File: src/rtl/agc_controller.sv
// rtl/agc_controller.sv - frame-rate automatic gain control loop with hold-off, settle, fast step-down and manual override

module agc_controller #(
    parameter int DATA_W    = 10,
    parameter int GAIN_W    = 4,
    parameter int GAIN_MAX  = 15,
    parameter int GAIN_INIT = 0,
    parameter int LOW_TH    = 700,
    parameter int HIGH_TH   = 1000,
    parameter int SAT_TH    = 1023,
    parameter int HOLD_N    = 2,
    parameter int SETTLE_N  = 1,
    parameter int FAST_STEP = 4
) (
    input  logic              clk_in,
    input  logic              rst_in,
    input  logic              update,
    input  logic [DATA_W-1:0] data_in,
    input  logic              mode_manual,
    input  logic [GAIN_W-1:0] manual_gain,
    input  logic              freeze,
    output logic [GAIN_W-1:0] gain,
    output logic              gain_changed,
    output logic              saturated,
    output logic              at_min,
    output logic              at_max
);

    localparam logic [DATA_W-1:0] LOW   = LOW_TH[DATA_W-1:0];
    localparam logic [DATA_W-1:0] HIGH  = HIGH_TH[DATA_W-1:0];
    localparam logic [DATA_W-1:0] SAT   = SAT_TH[DATA_W-1:0];
    localparam logic [GAIN_W-1:0] GMAX  = GAIN_MAX[GAIN_W-1:0];
    localparam logic [GAIN_W-1:0] GINIT = GAIN_INIT[GAIN_W-1:0];
    localparam logic [GAIN_W-1:0] ONE   = 1;
    localparam logic [GAIN_W:0]   FAST  = FAST_STEP[GAIN_W:0];
    localparam logic [3:0]        HOLD  = HOLD_N[3:0];
    localparam logic [3:0]        SETL  = SETTLE_N[3:0];

    typedef enum logic [1:0] {TRACK, SETTLE, MANUAL} state_t;

    state_t            state, state_nxt;
    logic [GAIN_W-1:0] gain_nxt;
    logic [GAIN_W:0]   gain_ext;
    logic [3:0]        low_cnt, low_nxt, high_cnt, high_nxt, settle_cnt, settle_nxt;
    logic              sat_nxt;

    assign gain_ext = {1'b0, gain};

    always_comb begin
        state_nxt  = state;
        gain_nxt   = gain;
        low_nxt    = low_cnt;
        high_nxt   = high_cnt;
        settle_nxt = settle_cnt;
        sat_nxt    = saturated;
        if (mode_manual) begin
            state_nxt  = MANUAL;
            low_nxt    = 4'd0;
            high_nxt   = 4'd0;
            settle_nxt = 4'd0;
            gain_nxt   = (manual_gain > GMAX) ? GMAX : manual_gain;
        end else begin
            case (state)
                MANUAL: begin
                    if (SETL == 4'd0) begin
                        state_nxt = TRACK;
                    end else begin
                        state_nxt  = SETTLE;
                        settle_nxt = SETL;
                    end
                end
                SETTLE: begin
                    // frames seen while settling are discarded, only counted
                    if (update && !freeze) begin
                        if (settle_cnt <= 4'd1) begin
                            settle_nxt = 4'd0;
                            state_nxt  = TRACK;
                        end else begin
                            settle_nxt = settle_cnt - 4'd1;
                        end
                    end
                end
                TRACK: begin
                    if (update && !freeze) begin
                        if (data_in >= SAT) begin
                            gain_nxt = (gain_ext > FAST) ? gain - FAST[GAIN_W-1:0] : '0;
                            low_nxt  = 4'd0;
                            high_nxt = 4'd0;
                            sat_nxt  = 1'b1;
                        end else begin
                            sat_nxt = 1'b0;
                            if (data_in > HIGH) begin
                                low_nxt = 4'd0;
                                if (high_cnt + 4'd1 >= HOLD) begin
                                    high_nxt = 4'd0;
                                    if (gain != '0) gain_nxt = gain - ONE;
                                end else begin
                                    high_nxt = high_cnt + 4'd1;
                                end
                            end else if (data_in < LOW) begin
                                high_nxt = 4'd0;
                                if (low_cnt + 4'd1 >= HOLD) begin
                                    low_nxt = 4'd0;
                                    if (gain < GMAX) gain_nxt = gain + ONE;
                                end else begin
                                    low_nxt = low_cnt + 4'd1;
                                end
                            end else begin
                                low_nxt  = 4'd0;
                                high_nxt = 4'd0;
                            end
                        end
                        // a step clipped at a limit leaves gain equal, so no settle
                        if (gain_nxt != gain && SETL != 4'd0) begin
                            state_nxt  = SETTLE;
                            settle_nxt = SETL;
                        end
                    end
                end
                default: state_nxt = TRACK;
            endcase
        end
    end

    always_ff @(posedge clk_in) begin
        if (rst_in) begin
            state        <= TRACK;
            gain         <= GINIT;
            low_cnt      <= 4'd0;
            high_cnt     <= 4'd0;
            settle_cnt   <= 4'd0;
            gain_changed <= 1'b0;
            saturated    <= 1'b0;
            at_min       <= (GINIT == '0);
            at_max       <= (GINIT == GMAX);
        end else begin
            state        <= state_nxt;
            gain         <= gain_nxt;
            low_cnt      <= low_nxt;
            high_cnt     <= high_nxt;
            settle_cnt   <= settle_nxt;
            gain_changed <= (gain_nxt != gain);
            saturated    <= sat_nxt;
            at_min       <= (gain_nxt == '0);
            at_max       <= (gain_nxt == GMAX);
        end
    end

endmodule

File: config.mk
export PLATFORM = asap7
export DESIGN_NAME = agc_controller
export DESIGN_NICKNAME = d
export VERILOG_FILES = /design/src/rtl/agc_controller.sv
export SDC_FILE = /design/constraint.sdc
export NUM_CORES = 1
export LEC_CHECK = 0
export BUFFER_PORTS_ARGS = -buffer_cell BUFx2_ASAP7_75t_R
export CORE_MARGIN = 1.5
export CORE_UTILIZATION = 45
export CORNER = BC
export CTS_CLUSTER_DIAMETER = 15
export DETAILED_ROUTE_END_ITERATION = 6
export HOLD_SLACK_MARGIN = 12.0
export PLACE_DENSITY = 0.67
export SETUP_SLACK_MARGIN = 30.0
export SYNTH_ARGS = -nofsm -noshare
export SYNTH_HDL_FRONTEND = slang
export SYNTH_SLANG_ARGS = --single-unit
File: constraint.sdc
# times in ps, capacitances in fF
create_clock -name clk_in -period 320 [get_ports clk_in]
set_clock_uncertainty 20 [all_clocks]
set_input_delay 16 -clock clk_in [delete_from_list [all_inputs] [get_ports clk_in]]
set_output_delay 16 -clock clk_in [all_outputs]
set_load 0.5 [all_outputs]
Word-level counts from Yosys, hierarchy flattened
Cells that the tools add are included.
Storage, ports and cells
  flip-flop bits (word level): 22
  bits of input ports: 19
  output and inout port bits: 8
Cells by class
  $add $sub $neg: 6
  $lt $le $gt $ge: 8
  equality and inequality tests: 13
  muxes and demuxes: 33
  bitwise logic cells: 1
  reduce and logical (&&, ||, !) cells: 12
Operator list (number)
  4-bit two-way mux: 25
  4-bit by 1-bit adder with 4-bit output, second input constant: 3
  3-bit != test, second input constant: 4
  4-bit case mux with 3 select lines: 1
  4-bit AND reduction: 3
  10-bit >= comparator, second input constant: 1
  10-bit greater-than comparator, second input constant: 1
  10-bit less-than comparator, second input constant: 1
  2-bit two-way mux: 5
  4-bit by 2-bit >= comparator with 1-bit output, second input constant: 2
  2-bit != test, second input constant: 4
  4-bit != test: 2
  4-bit by 1-bit subtractor with 4-bit output, second input constant: 2
  2-bit case mux with 3 select lines: 1
  4-bit == test, second input constant: 1
  4-bit by 3-bit greater-than comparator with 1-bit output, second input constant: 1
  4-bit by 1-bit less-or-equal comparator with 1-bit output, second input constant: 1
  4-bit zero test: 1
  4-bit less-than comparator, second input constant: 1
  4-bit nonzero test: 1
  4-bit by 3-bit subtractor with 4-bit output, second input constant: 1
  3-bit AND reduction: 1
  3-bit nonzero test: 1
  2-bit by 1-bit == test with 1-bit output, second input constant: 1
  other kinds (8): 8

Logic depth before layout (Yosys ltp)
Gate-level depths: netlist of run 1.
  depth in word-level cells: 14
  gate-level depth with buffers: 9
  mapped depth without buffers: 8

Worst setup path before layout of run 1
OpenSTA, ideal clock, no wires.
  path kind: register to register
  from: register gain[3]
  to: register at_max
  setup time: 15.4 ps
  data arrival time: 217.8 ps
  required time: 284.6 ps
  setup slack: 66.8 ps
  cell stages (with the launch flop): 10
  path buffers: 1
  path through: DFFHQNx1 BUFx2 OR4x1 AND3x1 AO221x1 OA211x2 AO21x1 OA21x2 OR4x1 NOR2x1
Between the ends
  word-level cells in the longest chain between the ends: 13
RTL lines
  start, declared: line 22  | output logic [GAIN_W-1:0] gain,
  start signal, assigned: line 138  | gain <= gain_nxt;
  4-bit by 1-bit adder with 4-bit output / 4-bit less-than comparator (equally long branches): line 104  | if (gain < GMAX) gain_nxt = gain + ONE;
  4-bit two-way mux: line 104
  4-bit two-way mux: line 102  | if (low_cnt + 4'd1 >= HOLD) begin
  4-bit two-way mux: line 100  | end else if (data_in < LOW) begin
  4-bit two-way mux: line 92  | if (data_in > HIGH) begin
  4-bit two-way mux: line 85  | if (data_in >= SAT) begin
  4-bit two-way mux: line 84  | if (update && !freeze) begin
  4-bit two-way mux: line 63  | case (state)
  4-bit two-way mux: line 56  | if (mode_manual) begin
  4-bit two-way mux: line 84
  4-bit two-way mux *: line 63
  4-bit two-way mux *: line 56
  4-bit == test *: line 145  | at_max <= (gain_nxt == GMAX);
  end signal, assigned: line 135  | at_max <= (GINIT == GMAX);
  end signal, assigned: line 145
  end, declared: line 26  | output logic at_max
Every way passes the cells marked *; elsewhere a longest branch is shown, timed or not. The select of a mux whose other input is x is not followed.
A chain may end at the register's enable or synchronous reset.

Worst setup path in the final report of run 1
  from: register gain[2]
  to: register at_max
The elaborated chain is that of the path after synthesis.

==> impl_results.md, run 1 <==
- Run status: finished, final reports clean
- N_diodes: 0
- DIE WIDTH: 9.88 um
- Port Buffer Count: 26
- Via count: 1879
- R2r setup slk: 38 ps
- H-tree lvl count: 1
- Residual DRC: 0
- Die Ht: 9.88 um
- FF-to-FF End: at_max
- Post-CTS sizing: 0
- Startpoint Class: flip-flop
- Post-route minimum period: 282 ps
- DIE AREA: 97.6 sq um
- DRT Pass-1 Iters: 3
- Routed WL per cell: 1.68 um
- Synth Cell Area: 21.3 sq um
- Layout cell share with drive strength beyond 1: 0.450
- WS Path Type: flip-flop to flip-flop
- # rows: 25
- Post-CTS Repair Setup Buffers: 0
- Worst Tran Pin Value: 66.5 ps
- Initial drt markers: 48
- Min-delay worst type: input port to flip-flop
- GRT Resource Usage Total: 0.0591
- Cell variety after synth: 36
- Dpl cells: 250
- Clock Tree Buf Depth: 2
- CTS tree: built
- Via-per-instance ratio: 6.73
- Ys async rst share: 0
- Initial Util: 0.460
- Routed WL: 468 um
- Final net count: 249
- Leakage: 0.0161 uW
- Max Slew Vio Count: 0
- Multi-input gate area: 14.8 sq um
- Tcrit/Tclk final: 0.882
- Final Hold Vio Count: 0
- Register Area: 4.67 sq um
- Synth Flop Type: DFFHQNx1
- HPWL after detailed placement: 370 um
- Worst hold start: mode_manual
- WP data required: 327 ps
- Core box area: 46.3 sq um
- Post-route non-filler standard cell count: 279
- Number of synthesized register bits: 16
- R2R cell count: 9
- Num CTS Buffers: 3
- Hold worst-path end: state[1]
- Vias in the first global route: 1741
- Final TNS setup: 0 ps
- Setup violations, final: 0
- Yosys warns: 1
- Root buf cell: BUFx2
- CTS sink cnt: 16
- Instance count of the mapped netlist: 182
- Fillers: 256
- Syn nets: 201
- Crit. End Element: flip-flop
- Post-synthesis sequential area ratio: 0.219
- RSZ-0062 raised after global routing: false
- Slew HR: 0.792
- I/O pin cnt: 27
- Crit path DAT: 290 ps
- Total grt overflow: 0
- Clk Latency, worst-skew pair: 33 ps
- First-pass GRT wire length: 770 um
- CP Max Fanout: 12
- Worst hold path stage count: 4
- Max IR drop VDD: 1670 uV
- Worst r2r src: gain[2]
- Routability Congestion: 0.533
- Max-cap violations: 0
- Max Clock Freq: 3540 MHz
- Pwr Density: 7650 nW/um^2
- Remaining antenna violation count: 0
- Avg Cell Area, Syn: 0.117 sq um
- Largest net degree at the start of global routing: 13
- Reg clk slew, reported paths: 22 ps
- Area growth syn-to-layout: 22.1%
synthesized netlist by cell type, types with 2 or more instances:
master / instances / area share
AND5x1: 2 / 0.011
NOR2x1: 12 / 0.049
DFFHQNx1: 16 / 0.22
AO211x2: 2 / 0.022
OA21x2: 15 / 0.072
AO21x1: 11 / 0.045
BUFx2: 5 / 0.017
AND2x2: 10 / 0.041
BUFx4f: 4 / 0.022
INVx1: 20 / 0.041
AOI211x1: 3 / 0.025
OR3x1: 6 / 0.025
AOI22x1: 2 / 0.014
XNOR2x2: 6 / 0.045
AO32x1: 4 / 0.022
AND3x1: 13 / 0.053
AOI221x1: 2 / 0.019
OA211x2: 4 / 0.022
NAND2x1: 11 / 0.045
OR2x2: 3 / 0.012
AO221x1: 2 / 0.014
OAI21x1: 3 / 0.016
OR4x1: 5 / 0.024
AND4x1: 9 / 0.043
cell families (layout without fill, tap and decap cells):
| family | Yosys count | in the layout | synth area share |
|---|---|---|---|
| buf+inv | 30 | 77 | 0.0869 |
| simple gates | 76 | 76 | 0.335 |
| xor+xnor | 7 | 7 | 0.0527 |
| compound gates | 53 | 53 | 0.307 |
| flops | 16 | 16 | 0.219 |
where the power goes:
group          internal (uW)  total (uW)  switching [uW]  leakage, uW
clock network           20.2        45.8            25.5     0.000217
registers               78.6        83.8            5.19      0.00259
logic                   37.4        69.5            32.1       0.0133
total                    136         199            62.8       0.0161
worst max-delay path: stages (launching register included):
cell      delay (ps)
DFFHQNx1          64
OR4x1             39
AND3x1            15
AO221x1           23
OA211x2           30
AO21x1            16
OA21x2            18
BUFx2             16
OR4x1             26
NOR2x1             8
through the flow:
step	utilization	hold WS (ps)	power, uW	instance area, sq um	setup slack (ps)
after detailed placement	0.515	16.7	148	23.9	47.6
after floorplan	-	-0.0860	136	21.3	66.8
after global placement	0.515	16.3	147	23.9	50.2
after global routing	0.562	14.8	205	26.0	30.3
after CTS	0.562	14.4	199	26.0	38.8
final	0.562	13.7	199	26.0	37.7
repair_timing:
item | in CTS | in global routing
hold buffers | 25 | 0
hold endpoints to repair | 14 | 0
endpoints found under the setup margin | 0 | 0
layer usage:
metal / vias to the layer above / global-route usage / routed length (um)
M1: 757 / - / -
M2: 1001 / 0.117 / 160
M3: 101 / 0.129 / 247
M4: 20 / 0.0140 / 39
M5: 0 / 0.0243 / 21
M6: 0 / 0 / 0
M7: - / 0 / 0
how the worst max path moves through the flow:
stage | from | to | slack [ps] | cells past startpoint
after floorplan | gain[3] | at_max | 67 | 9
after global placement | gain[0] | at_max | 50 | 9
after detailed placement | gain[2] | at_max | 48 | 8
after CTS | gain[2] | at_max | 39 | 9
after global routing | gain[2] | at_max | 30 | 9
final | gain[2] | at_max | 38 | 9
final cells by class:
type	instances	area share
Clock buffer	4	0.0129
Inverter	20	0.0336
Timing Repair Buffer	53	0.150
Multi-Input combinational cell	136	0.568
Sequential cell	16	0.179
Tap cell	50	0.0561
state kept, by name (all words and copies together) (netlist names):
signal,cells
settle_cnt,4
low_cnt,1
at_max,1
gain,4
high_cnt,1
at_min,1
state,2
gain_changed,1
saturated,1
cell usage in the layout (no fill, tap or decap), types with 6 or more instances in the layout:
master    instances
AND2x2           10
AND3x1           13
AND4x1            9
AO21x1           11
BUFx2            54
DFFHQNx1         16
INVx1            20
NAND2x1          11
NOR2x1           12
OA21x2           15
OR3x1             6
XNOR2x2           6
(Power assumes the default switching activity.)
==> run 2, diff against run 1 <==
--- a/config.mk
+++ b/config.mk
@@ -5,6 +5,7 @@
 export SDC_FILE = /design/constraint.sdc
 export NUM_CORES = 1
 export LEC_CHECK = 0
+export ABC_AREA = 1
 export BUFFER_PORTS_ARGS = -buffer_cell BUFx2_ASAP7_75t_R
 export CORE_MARGIN = 1.5
 export CORE_UTILIZATION = 45
@@ -12,7 +13,7 @@
 export CTS_CLUSTER_DIAMETER = 15
 export DETAILED_ROUTE_END_ITERATION = 6
 export HOLD_SLACK_MARGIN = 12.0
-export PLACE_DENSITY = 0.67
+export PLACE_DENSITY = 0.66
 export SETUP_SLACK_MARGIN = 30.0
 export SYNTH_ARGS = -nofsm -noshare
 export SYNTH_HDL_FRONTEND = slang
==> run 2 against run 1 <==
Sequential share of layout area is 3.6 points lower. Power is 22% higher. Final area is 26% higher. Non-clock buffer count is 1 lower. Critical path type unchanged. First-iteration DRC count is 60% lower. Largest power group is now combinational logic. Combinational power is 61% higher. Synthesized cell count is 40% higher. Flip-flop and latch count stayed put. Register-to-register slack better by 3 ps. Critical path depth is 4 higher.
==> impl_results.md, run 2 <==
- RSZ-0062 raised after global routing: false
- Remaining antenna violation count: 0
- Final TNS setup: 0 ps
- Initial drt markers: 19
- Top-count cell post-synth: INVx1
- DIE WIDTH: 10.8 um
- Instance count of the mapped netlist: 254
- Share of the synthesized area in the top cell type: 0.169
- Commonest cells after routing, fill and taps aside: BUFx2 (51), INVx1 (39), NOR2x1 (32)
- CTS tree: built
- Via count: 2036
- Startpoint Class: flip-flop
- Max-cap violations: 0
- Largest cells by area after synthesis: DFFHQNx1 (17%), NOR2x1 (10%), AOI21x1 (9.3%), OAI21x1 (9.3%), NAND2x1 (8.5%)
- Tcrit/Tclk final: 0.873
- Crit. End Element: flip-flop
- Post-route minimum period: 279 ps
- Vias in the first global route: 1996
- Slew HR: 0.795
- Top cells by count, synth: INVx1 (39), NOR2x1 (32), NAND2x1 (27), AOI21x1 (22), OAI21x1 (22)
- Area growth syn-to-layout: 18.8%
- Routability Congestion: 0.529
- Reg clk slew, reported paths: 23 ps
- Die Ht: 10.8 um
- Avg Cell Area, Syn: 0.109 sq um
- Clock power frac: 0.191
- Routed WL per cell: 1.36 um
- First-pass GRT wire length: 862 um
- Most frequent CP cell: NAND2x1
- Run status: finished, final reports clean
- Min-delay worst type: input port to flip-flop
- Total grt overflow: 0
- Pwr Density: 7410 nW/um^2
- # rows: 28
- Max Slew Vio Count: 0
- CTS sink cnt: 16
- Dpl cells: 334
- Syn nets: 273
- Post-CTS Repair Setup Buffers: 0
- Biggest area consumer among synthesized cells: DFFHQNx1
- Residual DRC: 0
- Most common cell after layout, fill and taps aside: BUFx2
- Setup violations, final: 0
- Initial Util: 0.470
- Routed WL: 489 um
- CP peak stage delay: 66 ps
- Cell variety after synth: 27
- Layout cell share with drive strength beyond 1: 0.414
- Ys async rst share: 0
- Clock Tree Buf Depth: 2
- Slowest CP cell: DFFHQNx1
- Internal power: 147 uW
- Sequential share of power: 0.349
- DIE AREA: 117 sq um
- Max IR drop VDD: 2170 uV
- N_diodes: 0
- Post-synthesis sequential area ratio: 0.169
- Leakage: 0.0209 uW
- Core box area: 58.8 sq um
- HPWL after detailed placement: 416 um
- Final net count: 324
- Synth Flop Type: DFFHQNx1
- Worst Tran Pin Value: 65.5 ps
- Biggest regs: gain (4), settle_cnt (4), state (2)
- WS Path Type: flip-flop to flip-flop
- Sw frac: 0.397
- Post-route non-filler standard cell count: 360
- Yosys warns: 1
- Root buf cell: BUFx2
- Largest net degree at the start of global routing: 10
- H-tree lvl count: 1
- Number of synthesized register bits: 16
- Num CTS Buffers: 3
- GRT Resource Usage Total: 0.0535
- I/O pin cnt: 27
- Max Clock Freq: 3580 MHz
- DRT Pass-1 Iters: 3
- CP Cell Sequence: NOR2x2 -> NAND2x2 -> NAND2x1 -> OAI21x1 -> NAND2x1 -> NAND2x1 -> OAI21x1 -> NAND2x1 -> OAI21x1 -> NAND2x2 -> AND2x2 -> AO21x2 -> BUFx2
- Synth Cell Area: 27.6 sq um
- Net Switching: 96.6 uW
- CP Max Fanout: 5
- Top Family by Delay on Critical Path: simple AND/OR/NAND/NOR gates
- Crit path DAT: 286 ps
- Final Hold Vio Count: 0
- Logic pwr share: 0.460
- Via-per-instance ratio: 5.66
- Clk Latency, worst-skew pair: 33 ps
- Port Buffer Count: 26
- Buf/Inv on CP: 1
- WP data required: 326 ps
- Fillers: 352
run 2: worst register-to-register path: stages, from the launching register on:
cell      delay [ps]
DFFHQNx1          66
NOR2x2            24
NAND2x2           17
NAND2x1            9
OAI21x1           14
NAND2x1           10
NAND2x1           10
OAI21x1           11
NAND2x1           16
OAI21x1           16
NAND2x2           15
AND2x2            17
AO21x2            14
BUFx2             12
run 2: path summary, 6_finish.rpt:
| path | startpoint | endpoint | slack [ps] | cells past startpoint |
|---|---|---|---|---|
| max | gain[1] | at_min | 41 | 13 |
| min | manual_gain[3] | gain[3] | 15 | 6 |
| max reg2reg | gain[1] | at_min | 41 | 13 |
| min reg2reg | saturated | saturated | 32 | 2 |
run 2: area by class of cell:
| cell class | count | area [sq um] | share of cell area |
|---|---|---|---|
| Multi-Input combinational cell | 181 | 19.8 | 0.604 |
| Inverter | 51 | 2.49 | 0.0759 |
| Sequential cell | 16 | 4.69 | 0.143 |
| Tap cell | 56 | 1.63 | 0.0497 |
| Timing Repair Buffer | 52 | 3.85 | 0.117 |
| Clock buffer | 4 | 0.335 | 0.0102 |
run 2: per-layer routing:
layer | vias to the layer above | global-route usage | wire length, um
M7 | - | 0 | 0
M3 | 56 | 0.110 | 245
M6 | 0 | 0 | 0
M2 | 1079 | 0.121 | 204
M4 | 20 | 0.0123 | 22
M5 | 0 | 0.0151 | 17
M1 | 881 | - | -
run 2: cells by family (layout without fill, tap and decap cells):
logic type / count (synthesis) / in the layout / share of synthesized area
flip-flops: 16 / 16 / 0.169
AO/OA/AOI/OAI: 62 / 62 / 0.249
XOR/XNOR: 5 / 5 / 0.0295
AND/OR/NAND/NOR: 114 / 114 / 0.438
buffers and inverters: 57 / 107 / 0.114
run 2: power by group through the flow:
| stage | Combinational (uW) | Sequential (uW) | Clock, uW |
|---|---|---|---|
| final | 112 | 85.0 | 46.4 |
| after detailed placement | 106 | 87.8 | 0 |
| after CTS | 113 | 84.9 | 46.9 |
| after global routing | 117 | 85.4 | 49.7 |
| after global placement | 106 | 87.8 | 0 |
| after floorplan | 93.2 | 84.7 | 0 |
run 2: metrics by stage:
stage                util  area [sq um]  worst slack [ps]  total power [uW]  hold slack [ps]
floorplan               -          27.6              75.4               178             12.0
global placement    0.525          30.9              47.1               193             15.9
detailed placement  0.525          30.9              44.8               194             16.5
CTS                 0.558          32.8              35.6               244             14.3
global route        0.559          32.8              30.0               253             15.2
finish              0.559          32.8              40.7               243             14.5
run 2: timing repair:
item,4_1_cts,5_1_grt
hold buffers,22,0
endpoints found under the setup margin,0,2
endpoints found under the hold margin,13,0
gates resized for setup,0,2
